`src/rtl/fetch_pkg.sv`:
```
// Shared definitions for the instruction fetch stage: widths, defaults,
// FSM encoding, IF/ID record layout and a saturating counter helper.
package fetch_pkg;

  localparam int          ADDR_W        = 16;
  localparam int          PC_STEP_DFLT  = 2;
  localparam logic [15:0] NOP_WORD_DFLT = 16'h0000;

  typedef enum logic [1:0] {
    BOOT = 2'd0,
    RUN  = 2'd1,
    HOLD = 2'd2
  } fetch_state_t;

  typedef struct packed {
    logic              valid;
    logic [ADDR_W-1:0] instr;
    logic [ADDR_W-1:0] pc_next;
  } if_id_t;

  function automatic logic [ADDR_W-1:0] sat_inc(input logic [ADDR_W-1:0] v);
    return (v == '1) ? v : v + 1'b1;
  endfunction

endpackage

```
`src/rtl/fetch_if_id_reg.sv`:
```
// IF/ID pipeline register: bubble wins over load, otherwise holds.
module if_id_reg
  import fetch_pkg::*;
#(
  parameter logic [15:0] NOP_WORD = NOP_WORD_DFLT
) (
  input  logic        clk,
  input  logic        reset,
  input  logic        load,
  input  logic        bubble,
  input  logic [15:0] instr_in,
  input  logic [15:0] pc_next_in,
  output logic        valid,
  output logic [15:0] instr,
  output logic [15:0] pc_next
);

  if_id_t q;

  // bubble -> NOP with zero pc_next, load -> real instruction, else hold
  always_ff @(posedge clk or posedge reset) begin
    if (reset)       q <= '{valid: 1'b0, instr: NOP_WORD, pc_next: 16'h0000};
    else if (bubble) q <= '{valid: 1'b0, instr: NOP_WORD, pc_next: 16'h0000};
    else if (load)   q <= '{valid: 1'b1, instr: instr_in, pc_next: pc_next_in};
  end

  assign valid   = q.valid;
  assign instr   = q.instr;
  assign pc_next = q.pc_next;

endmodule

```
`src/rtl/fetch_unit.sv`:
```
// Instruction fetch stage: BOOT/RUN/HOLD control, next-PC selection,
// IF/ID register and saturating fetch/squash counters.
module fetch_unit
  import fetch_pkg::*;
#(
  parameter int          PC_STEP  = PC_STEP_DFLT,
  parameter logic [15:0] NOP_WORD = NOP_WORD_DFLT
) (
  input  logic        clk,
  input  logic        reset,
  input  logic [15:0] pc,
  output logic [15:0] new_pc,
  output logic [15:0] imem_addr,
  input  logic [15:0] imem_data,
  input  logic        stall,
  input  logic        branch_taken,
  input  logic [15:0] branch_target,
  output logic        if_id_valid,
  output logic [15:0] if_id_instr,
  output logic [15:0] if_id_pc_next,
  output logic        misalign,
  output logic [15:0] fetch_count,
  output logic [15:0] squash_count
);

  localparam logic [15:0] STEP = 16'(PC_STEP);

  fetch_state_t state;
  logic         redirect, advance, stall_hold;
  logic [15:0]  seq_pc, tgt_pc;

  assign seq_pc    = pc + STEP;                     // wraps mod 2^16
  assign tgt_pc    = {branch_target[15:1], 1'b0};   // force halfword alignment
  assign imem_addr = pc;

  // per-cycle action; redirect has priority over stall, BOOT ignores both
  always_comb begin
    redirect   = 1'b0;
    advance    = 1'b0;
    stall_hold = 1'b0;
    if (state != BOOT) begin
      if (branch_taken) redirect   = 1'b1;
      else if (stall)   stall_hold = 1'b1;
      else              advance    = 1'b1;
    end
  end

  // next-PC mux; PC register reloads pc unchanged in reset, BOOT and stall
  always_comb begin
    new_pc = pc;
    if (!reset) begin
      if (redirect)     new_pc = tgt_pc;
      else if (advance) new_pc = seq_pc;
    end
  end

  // control FSM
  always_ff @(posedge clk or posedge reset) begin
    if (reset) begin
      state <= BOOT;
    end else begin
      case (state)
        BOOT:    state <= RUN;
        default: state <= stall_hold ? HOLD : RUN;
      endcase
    end
  end

  // sticky misalign flag and saturating event counters
  always_ff @(posedge clk or posedge reset) begin
    if (reset) begin
      misalign     <= 1'b0;
      fetch_count  <= 16'h0000;
      squash_count <= 16'h0000;
    end else begin
      if (redirect && branch_target[0]) misalign <= 1'b1;
      if (advance)  fetch_count  <= sat_inc(fetch_count);
      if (redirect) squash_count <= sat_inc(squash_count);
    end
  end

  // BOOT writes an invalid entry so the first real fetch starts clean
  if_id_reg #(.NOP_WORD(NOP_WORD)) u_if_id (
    .clk        (clk),
    .reset      (reset),
    .load       (advance),
    .bubble     (redirect || (state == BOOT)),
    .instr_in   (imem_data),
    .pc_next_in (seq_pc),
    .valid      (if_id_valid),
    .instr      (if_id_instr),
    .pc_next    (if_id_pc_next)
  );

endmodule

```
`config.mk`:
```
export PLATFORM = ihp-sg13g2
export DESIGN_NAME = fetch_unit
export DESIGN_NICKNAME = d
export VERILOG_FILES = /design/src/rtl/fetch_pkg.sv /design/src/rtl/fetch_if_id_reg.sv /design/src/rtl/fetch_unit.sv
export SDC_FILE = /design/constraint.sdc
export NUM_CORES = 1
export LEC_CHECK = 0
export CAP_MARGIN = 20
export CORE_ASPECT_RATIO = 1.1
export CORE_UTILIZATION = 60
export CTS_CLUSTER_SIZE = 5
export DETAILED_ROUTE_END_ITERATION = 6
export DONT_BUFFER_PORTS = 1
export PLACE_DENSITY = 0.79
export SYNTH_ARGS = -nofsm -noshare
export SYNTH_HDL_FRONTEND = slang
export SYNTH_SLANG_ARGS = --single-unit
```
`constraint.sdc`:
```
create_clock -name clk -period 2.4 [get_ports clk]
set_input_delay 0.36 -clock clk [delete_from_list [all_inputs] [get_ports clk]]
set_output_delay 0.36 -clock clk [all_outputs]
set_load 0.01 [all_outputs]
```
==> summary.md, run 1 <==
| Metric | Value |
|---|---|
| Die Y | `144.3 um` |
| Post-Synthesis Cell Area | `6517 um^2` |
| Max-fanout violation count | `1` |
| Status | `finished, violations left` |
| CTS Buf Count | `17` |
| CTS max path bufs | `2` |
| Drc violations | `0` |
| Post-place setup slack | `648.9 ps` |
| Worst Path Arrival | `1620 ps` |
| Startpoint types | `flip-flop` |
| Ys Warns | `1` |
| Least-Margin Pin Slew | `442.3 ps` |
| Mapped Cells | `402` |
| Worst-case vdd ir drop | `2.334 mV` |
| Final setup violating endpoints | `0` |
| Io pins | `150` |
| Setup CP Type | `flip-flop to output pin` |
| Dpl cells | `398` |
| Sequential share of the synthesized area | `51.12%` |
| Initial antenna violation count | `0` |
| Final period utilization | `82.42%` |
| Worst Setup Slack, final | `421.9 ps` |
| Initial core utilization | `62.27%` |
| Final Instance Count excl. Fillers | `427` |
| CTS tree | `done` |
| CP endpoint kind | `output pin` |
| Finished Cell Area | `6862 um^2` |
| CTS sink cnt | `68` |
| R2R Setup Slk | `980 ps` |
| N_diodes | `0` |
| Area leader, netlist | `dfrbpq_1` |
| Ratio of cells with drive above 1 in the final layout | `4.918%` |
| Slew headroom | `82.36%` |
| Vias | `2883` |
| Synth unique cells | `28` |
| Reg2reg path depth | `7` |
| Routed length per instance | `30.70 um` |
| Tmin final | `1978 ps` |
| Core area | `10470 um^2` |
| Seq cells post-synth | `68` |
| Yosys top cell area share | `51.12%` |
| P per Cell Area | `424.8 nW/um^2` |
| Row Count | `28` |
| Wl on Metal2 | `6.888 mm` |
| Most common cell in the netlist | `dfrbpq_1` |
| Final setup skew | `2.386 ps` |
| Top_reg_cell synth | `dfrbpq_1` |
| Pins over their slew limit | `0` |
| Post-CTS resize count | `0` |
| Final WL | `13.11 mm` |
| Fin nets | `469` |
| RSZ-0062 raised after global routing | `false` |
| Drt first-iter violations | `228` |
| Global-route wire length before repair | `20.13 mm` |
| H-tree depth | `4` |
| Power consumption | `0.002915 W` |
| Synth Area per Inst | `16.21 um^2` |
| Setup TNS | `0 ps` |
| Metal3 wire length | `5.918 mm` |
| RD Place Congestion | `0.5901` |
| Drt first pass iters | `4` |
| Clock Latency Late Sink | `330 ps` |
| Failing checks | `fanout limit` |
| Hold_sp | `branch_taken` |
| Critical R2R Capture | `u_if_id.instr[7]` |
| Synth Net Count | `454` |
| Cells on Worst Hold Path | `1` |
| F_max | `505.5 MHz` |
| All-Layer GR Usage | `9.482%` |
| CTS Hold Bufs | `0` |
| Most frequent cells after synthesis | `68 x dfrbpq_1, 45 x inv_1, 32 x a22oi_1, 32 x nand2_1, 30 x o21ai_1` |
| Post-place instance area | `6405 um^2` |
| Post-CTS setup buffer count | `0` |
| HPWL after detailed placement | `10.48 mm` |
| Port bufs | `0` |
| Largest net degree at the start of global routing | `17` |
| Vias in the first global route | `2831` |
| Hold Path End | `u_if_id.valid` |
| Worst EP required | `2040 ps` |
| Synth area leaders | `dfrbpq_1 51%, a22oi_1 5.3%, xnor2_1 4.7%` |
| Die area | `19390 um^2` |
| Pleak | `260.0 nW` |
| Final Hold Fails | `0` |
| Number of vias per cell | `6.752` |
| Routed wl Metal4 | `286 um` |
| Clock transition at path regs | `30 ps` |
| Reg2reg start | `state[0]` |
| Root buffer cell | `buf_4` |
| Post-DRT Antenna Nets | `0` |
| Max-cap viol count | `0` |
| GRT overflow | `0` |
| Syn-to-layout area delta | `5.290%` |
| Crit path max fanout | `8` |
| Die width | `134.4 um` |
| Well Taps | `0` |
| Hold crit path type | `primary input to flip-flop` |
| Highest Signal Layer | `Metal5` |
through the flow:
step | hold slack (ps) | util (%)
6_report | 84.49 | 65.57
5_1_grt | 51.60 | 65.57
4_1_cts | 72.20 | 65.57
3_5_place_dp | 315.9 | 61.20
3_3_place_gp | 312.9 | 61.20
2_1_floorplan | 287.2 | -
how the worst max path moves through the flow:
stage / slack, ps / cells after the start / end / startpoint
3_3_place_gp: 670 / 5 / new_pc[14] / pc[4]
6_report: 420 / 6 / new_pc[5] / state[0]
2_1_floorplan: 170 / 3 / new_pc[2] / reset
3_5_place_dp: 650 / 5 / new_pc[14] / pc[4]
5_1_grt: 240 / 6 / new_pc[5] / state[0]
4_1_cts: 400 / 6 / new_pc[5] / state[0]
state kept, by name (all words and copies together), names as in the netlist:
register,cells
misalign,1
state,2
u_if_id.valid,1
u_if_id.instr,16
squash_count,16
fetch_count,16
u_if_id.pc_next,16
layout by cell type, fill, tap and decap left out:
| cell type | instances |
|---|---|
| a21o_1 | 2 |
| a21oi_1 | 24 |
| a221oi_1 | 3 |
| a22oi_1 | 32 |
| and2_1 | 6 |
| and3_1 | 4 |
| and4_1 | 5 |
| buf_1 | 25 |
| buf_2 | 1 |
| buf_4 | 2 |
| buf_8 | 16 |
| dfrbpq_1 | 68 |
| inv_1 | 57 |
| mux2_1 | 3 |
| nand2_1 | 32 |
| nand3_1 | 15 |
| nand4_1 | 13 |
| nor2_1 | 22 |
| nor2b_1 | 7 |
| nor3_1 | 13 |
| nor4_1 | 3 |
| nor4_2 | 2 |
| o21ai_1 | 30 |
| or2_1 | 9 |
| or3_1 | 2 |
| or4_1 | 2 |
| xnor2_1 | 21 |
| xor2_1 | 8 |
worst max-delay path, cell delays in order (launching register included):
cell	delay [ps]
dfrbpq_1	180
nor2_1	230
or2_1	250
buf_1	200
buf_1	170
o21ai_1	90
a22oi_1	160
per-layer routing:
metal,global-route usage [%],up-vias
Metal1,-,1471
Metal2,23.40,1337
Metal3,15.01,73
Metal4,0.3503,2
Metal5,0,-
logic make-up (layout without fill, tap and decap cells):
logic type	Yosys count	in the layout	synth area share [%]
flip-flops	68	68	51.12
multiplexers	3	3	0.8353
AO/OA/AOI/OAI	91	91	13.90
buffers and inverters	76	101	8.632
XOR/XNOR	29	29	6.460
AND/OR/NAND/NOR	135	135	19.05
power breakdown:
part | internal [W] | switching (W)
sequential | 0.00172 | 0.000147
combinational | 0.0000863 | 0.000125
clock | 0.000517 | 0.000321
final cells by class:
class | count | area (um^2)
Clock buffer | 17 | 391.9
Timing Repair Buffer | 27 | 205.0
Clock inverter | 12 | 65.32
Sequential cell | 68 | 3331
Inverter | 45 | 244.9
Multi-Input combinational cell | 258 | 2624
Fill cell | 512 | 3603
No activity file was read; power rests on OpenSTA's default activity.
==> run 2: changes to the inputs <==
Settings changed: CORE_UTILIZATION 60 to 56, PLACE_DENSITY 0.79 to 0.77.
Clock period 2.4 ns to 1.8 ns, I/O delays scaled along.
==> run 2 against run 1 <==
The flow still finishes with violations (fanout limit). Worst setup slack worse by 270 ps. Die area is 5.3% higher. Non-clock buffer count is 11 higher. First-iteration DRC count is 9.2% lower. Cell area is 1.3% higher. Routed wire length is 1.9% higher. Combinational power is 35% higher. Via count is 0.83% higher.
==> summary.md, run 2 (synthesized netlist as in run 1, its figures left out) <==
| Metric | Value |
|---|---|
| Status | `finished, violations left` |
| Failing checks | `fanout limit` |
| Final setup skew | `3.274 ps (+0.8876 ps)` |
| Drc violations | `0 (unchanged)` |
| CTS sink cnt | `68 (unchanged)` |
| CTS max path bufs | `2 (unchanged)` |
| Final Hold Fails | `0 (unchanged)` |
| RD Place Congestion | `0.5969 (+1.2%)` |
| Well Taps | `0 (unchanged)` |
| Pins over their slew limit | `0 (unchanged)` |
| Die area | `20420 um^2 (+5.3%)` |
| Final period utilization | `91.30%` |
| Buf/Inv on CP | `2 (unchanged)` |
| Worst Path Arrival | `1370 ps (-250 ps)` |
| P per Cell Area | `558.5 nW/um^2 (+31%)` |
| F_max | `608.5 MHz` |
| Largest net degree at the start of global routing | `17 (unchanged)` |
| CP endpoint kind | `output pin` |
| Max-fanout violation count | `1 (unchanged)` |
| Tmin final | `1643 ps` |
| HPWL after detailed placement | `10.77 mm (+2.7%)` |
| Post-CTS setup buffer count | `0 (unchanged)` |
| Hold crit path type | `primary input to flip-flop` |
| CP Cell Sequence | `nor2_2, or2_1, buf_1, o21ai_1, a221oi_1, buf_1` |
| Number of vias per cell | `6.637 (-1.7%)` |
| Ratio of cells with drive above 1 in the final layout | `5.479% (+0.56 points)` |
| Most frequent cells in the layout | `68 x dfrbpq_1, 57 x inv_1, 33 x buf_1, 32 x nand2_1, 32 x a22oi_1` |
| Clock transition at path regs | `30 ps (about the same)` |
| Final setup violating endpoints | `0 (unchanged)` |
| CTS Buf Count | `17 (unchanged)` |
| Final Instance Count excl. Fillers | `438 (+2.6%)` |
| Max-cap viol count | `0 (unchanged)` |
| Critical-path top delay cell | `dfrbpq_1` |
| Crit path max fanout | `8 (unchanged)` |
| Crit-path most repeated cell | `buf_1` |
| Initial antenna violation count | `0 (unchanged)` |
| Row Count | `29 (+3.6%)` |
| Setup CP Type | `flip-flop to output pin` |
| Die Y | `148.1 um (+2.7%)` |
| Drt first pass iters | `4 (unchanged)` |
| Worst EP required | `1530 ps (-510 ps)` |
| Vias in the first global route | `2807 (-0.85%)` |
| Fin nets | `480 (+2.3%)` |
| GRT overflow | `0 (unchanged)` |
| CTS tree | `done` |
| Syn-to-layout area delta | `6.681%` |
| Port bufs | `0 (unchanged)` |
| Least-Margin Pin Slew | `483.8 ps (+41.56 ps)` |
| Dpl cells | `408 (+2.5%)` |
| Startpoint types | `flip-flop` |
| Critical path's top delay family | `buffers and inverters` |
| Post-DRT Antenna Nets | `0 (unchanged)` |
| Worst-case vdd ir drop | `7.904 mV (+240%)` |
| Clock Latency Late Sink | `320 ps (about the same)` |
| Io pins | `150 (unchanged)` |
| Die width | `137.9 um (+2.6%)` |
| Worst path max stage delay | `190 ps (-60 ps)` |
| Drt first-iter violations | `207 (-9.2%)` |
| Root buffer cell | `buf_4` |
| Vias | `2907 (+0.83%)` |
| H-tree depth | `4 (unchanged)` |
| Slew headroom | `80.70% (-1.7 points)` |
| All-Layer GR Usage | `8.981% (-0.50 points)` |
| Final WL | `13.36 mm (+1.9%)` |
| N_diodes | `0 (unchanged)` |
| Global-route wire length before repair | `20.24 mm (+0.54%)` |
| Most common cell after layout, fill and taps aside | `dfrbpq_1` |
| Initial core utilization | `58.15% (-4.1 points)` |
| Routed length per instance | `30.50 um (-0.64%)` |
| Core area | `11210 um^2 (+7.1%)` |
| Pleak | `299.2 nW (+15%)` |
| RSZ-0062 raised after global routing | `false` |
| Setup TNS | `0 ps (unchanged)` |
==> run 2: changes by cell type in the layout (fill, tap and decap cells not counted), sizes merged <==
cell         delta
buf            +10
dlygate4sd3     +1
==> run 2: power breakdown <==
part	total, W	internal (W)	switching [W]
combinational	0.000286	0.000120	0.000166
clock	0.00111	0.000688	0.000422
sequential	0.00249	0.00229	0.000197
total	0.00388	0.00310	0.000785
==> run 2: worst paths after layout <==
path,slack (ps),endpoint,start,cells after the start
worst max-delay path,160,new_pc[12],state[0],6
worst min-delay path,30,u_if_id.pc_next[1],pc[1],1
worst max register to register,400,fetch_count[8],fetch_count[0],5
worst min register to register,320,u_if_id.pc_next[1],u_if_id.pc_next[1],2
max in group asynchronous,880,u_if_id.instr[7],reset,4
min in group asynchronous,230,state[0],reset,1
==> run 2: per-layer routing <==
metal	track usage, %	vias to the layer above	wire length, um
Metal1	-	1491	-
Metal2	23.38	1344	7147
Metal3	13.79	70	5873
Metal4	0.06957	2	321
Metal5	0	-	16
==> run 2: stage by stage <==
step / utilization [%] / total power, W / area [um^2] / hold slack (ps) / setup WS [ps]
final: 62.04 / 0.003883 / 6953 / 28.69 / 156.6
after global routing: 62.04 / 0.004032 / 6953 / 3.912 / 8.196
after CTS: 62.00 / 0.003910 / 6949 / 20.79 / 45.42
after detailed placement: 57.78 / 0.002798 / 6476 / 320.7 / 323.7
after global placement: 57.78 / 0.002784 / 6476 / 313.1 / 334.6
after floorplan: - / 0.002689 / 6519 / 287.2 / 340.6
==> run 2: timing repair <==
item                                   in CTS  in global routing
hold buffers                                1                  0
gates resized for setup                     0                  1
setup endpoints to repair                   0                  5
endpoints found under the hold margin       1                  0
==> run 2: worst register-to-register path: stages (launching register included) <==
cell and delay, ps:
dfrbpq_1 270, nand4_1 150, nor4_1 310, nand4_1 300, nor2_1 120, xor2_1 120
==> run 2: cell type report <==
| class | count | area (um^2) |
|---|---|---|
| Multi-Input combinational cell | 258 | 2627 |
| Sequential cell | 68 | 3331 |
| Timing Repair Buffer | 38 | 292.1 |
| Clock inverter | 12 | 65.32 |
| Fill cell | 588 | 4255 |
| Inverter | 45 | 244.9 |
| Clock buffer | 17 | 391.9 |
==> run 3: changes to the inputs <==
Settings changed: CORE_ASPECT_RATIO 1.1 to 1.25.
==> run 3 against run 2 <==
The flow still finishes with violations (fanout limit). Total power up 0.24%. Critical path depth decreased by 1. Sequential share of layout area grew 0.063 points. Sequential power about the same. Via count increased by 0.96%. Clock power about the same. Worst hold slack improved by 32 ps. First-iteration DRC count decreased by 3.4%. Critical path type unchanged. Critical endpoint is now new_pc[9]. Largest power group unchanged.
==> summary.md, run 3 (synthesized netlist as in run 1, its figures left out) <==
| Metric | Value |
|---|---|
| Most common cell after layout, fill and taps aside | `dfrbpq_1` |
| Setup TNS | `0 ps (unchanged)` |
| Final period utilization | `93.23% (+1.9 points)` |
| CP startpoint | `state[0]` |
| Max-fanout violation count | `1 (unchanged)` |
| Crit path max fanout | `8 (unchanged)` |
| Crit-path most repeated cell | `o21ai_1` |
| Syn-to-layout area delta | `6.542%` |
| Final WL | `13.57 mm (+1.6%)` |
| N_diodes | `0 (unchanged)` |
| Least-Margin Pin Slew | `405.8 ps (-77.97 ps)` |
| Initial core utilization | `57.94% (-0.22 points)` |
| Vias | `2935 (+0.96%)` |
| Power consumption | `0.003892 W (+0.24%)` |
| Worst EP required | `1530 ps (about the same)` |
| Worst path max stage delay | `300 ps (+110 ps)` |
| Hold crit path type | `primary input to flip-flop` |
| CP endpoint kind | `output pin` |
| Reg2reg start | `fetch_count[7]` |
| Clock Latency Late Sink | `330 ps (about the same)` |
| Buf/Inv on CP | `1 (-1)` |
| Post-CTS setup buffer count | `0 (unchanged)` |
| Drc violations | `0 (unchanged)` |
| Hold_sp | `branch_target[0]` |
| Routed wl Metal4 | `512 um (+60%)` |
| Worst Setup Slack, final | `121.9 ps (-34.73 ps)` |
| Row Count | `31 (+6.9%)` |
| RSZ-0062 raised after global routing | `false` |
| Post-layout util | `61.73% (-0.31 points)` |
| Most frequent cells in the layout | `68 x dfrbpq_1, 57 x inv_1, 32 x nand2_1, 32 x a22oi_1, 30 x o21ai_1` |
| Post-place setup slack | `310.9 ps (-12.82 ps)` |
| HPWL after detailed placement | `10.79 mm (+0.18%)` |
| Fin nets | `477 (-0.63%)` |
| Wl on Metal2 | `7.156 mm (+0.13%)` |
| Tmin final | `1678 ps (+34.73 ps)` |
| Global-route wire length before repair | `20.64 mm (+2.0%)` |
| CP Cell Sequence | `o21ai_1, buf_2, or2_1, o21ai_1, a221oi_1` |
| Core area | `11250 um^2 (+0.37%)` |
| F_max | `595.9 MHz (-2.1%)` |
| Critical-path top delay cell | `a221oi_1` |
| Io pins | `150 (unchanged)` |
| Pins over their slew limit | `0 (unchanged)` |
| Setup CP Type | `flip-flop to output pin` |
| CTS sink cnt | `68 (unchanged)` |
| Well Taps | `0 (unchanged)` |
| Critical path's top delay family | `compound AO/OA/AOI/OAI gates` |
| Highest Signal Layer | `Metal4` |
| Drt first pass iters | `4 (unchanged)` |
| Final setup violating endpoints | `0 (unchanged)` |
| Die Y | `155.6 um (+5.0%)` |
| Drt first-iter violations | `200 (-3.4%)` |
| Largest net degree at the start of global routing | `17 (unchanged)` |
| CTS tree | `done` |
| Post-place instance area | `6447 um^2 (-0.45%)` |
| Die width | `131.5 um (-4.6%)` |
| Failing checks | `fanout limit` |
| Final Hold Fails | `0 (unchanged)` |
| Number of vias per cell | `6.747 (+1.7%)` |
| Initial antenna violation count | `0 (unchanged)` |
| CTS max path bufs | `2 (unchanged)` |
| P per Cell Area | `560.5 nW/um^2 (+0.37%)` |
| Status | `finished, violations left` |
| Pleak | `302.8 nW (+1.2%)` |
| RD Place Congestion | `0.5879 (-1.5%)` |
| Slew headroom | `83.81% (+3.1 points)` |
| Vias in the first global route | `2829 (+0.78%)` |
| Port bufs | `0 (unchanged)` |
| Ratio of cells with drive above 1 in the final layout | `5.977% (+0.50 points)` |
| Root buffer cell | `buf_4` |
| All-Layer GR Usage | `9.349% (+0.37 points)` |
| Worst-case vdd ir drop | `4.955 mV (-37%)` |
| Post-DRT Antenna Nets | `0 (unchanged)` |
| H-tree depth | `4 (unchanged)` |
| Finished Cell Area | `6944 um^2 (-0.13%)` |
| Startpoint types | `flip-flop` |
| Worst Path Arrival | `1410 ps (+40 ps)` |
| Max-cap viol count | `0 (unchanged)` |
| Clock transition at path regs | `30 ps (about the same)` |
| GRT overflow | `0 (unchanged)` |
| Die area | `20460 um^2 (+0.19%)` |
| Routed length per instance | `31.19 um (+2.3%)` |
| Metal3 wire length | `5.900 mm (+0.46%)` |
| Final setup skew | `2.060 ps (-1.214 ps)` |
| CTS Buf Count | `17 (unchanged)` |
==> run 3: cell types whose count changed in the layout (fill, tap and decap cells not counted) <==
cell / before / now
buf_2: 4 / 5
buf_1: 33 / 28
dlygate4sd3_1: 1 / 2
or2_1: 9 / 8
or2_2: 0 / 1
==> run 3: layout make-up <==
| cell class | instances | area (um^2) |
|---|---|---|
| Clock buffer | 17 | 391.9 |
| Fill cell | 581 | 4306 |
| Clock inverter | 12 | 65.32 |
| Inverter | 45 | 244.9 |
| Sequential cell | 68 | 3331 |
| Timing Repair Buffer | 35 | 281.2 |
| Multi-Input combinational cell | 258 | 2629 |
==> run 3: where the power goes <==
part           total (W)  switching [W]  internal [W]
Clock            0.00112       0.000426      0.000689
Combinational   0.000293       0.000173      0.000120
Sequential       0.00248       0.000194       0.00229
Total            0.00389       0.000793       0.00310
==> run 3: path summary, 6_finish.rpt <==
kind / to / slack [ps] / cells past startpoint
max reg2reg: fetch_count[13] / 370 / 5
min reg2reg: misalign / 320 / 1
max: new_pc[9] / 120 / 5
min in group asynchronous: u_if_id.pc_next[11] / 160 / 1
max in group asynchronous: u_if_id.instr[8] / 920 / 4
min: misalign / 60 / 1
==> run 3: metal layers <==
metal | GRT usage (%) | vias up
Metal3 | 14.19 | 82
Metal5 | 0 | -
Metal2 | 24.37 | 1366
Metal1 | - | 1487
Metal4 | 0.2577 | 0
==> run 3: metrics by stage <==
step / hold WS [ps] / instances
floorplan: 287.2 / 402
CTS: 6.191 / 434
global route: 26.27 / 435
global placement: 313.4 / 404
detailed placement: 314.3 / 404
finish: 60.34 / 435
==> run 3: what timing repair did <==
action,4_1_cts,5_1_grt
endpoints found under the setup margin,1,7
resized for setup,1,2
hold endpoints to repair,1,1
hold buffers,1,1
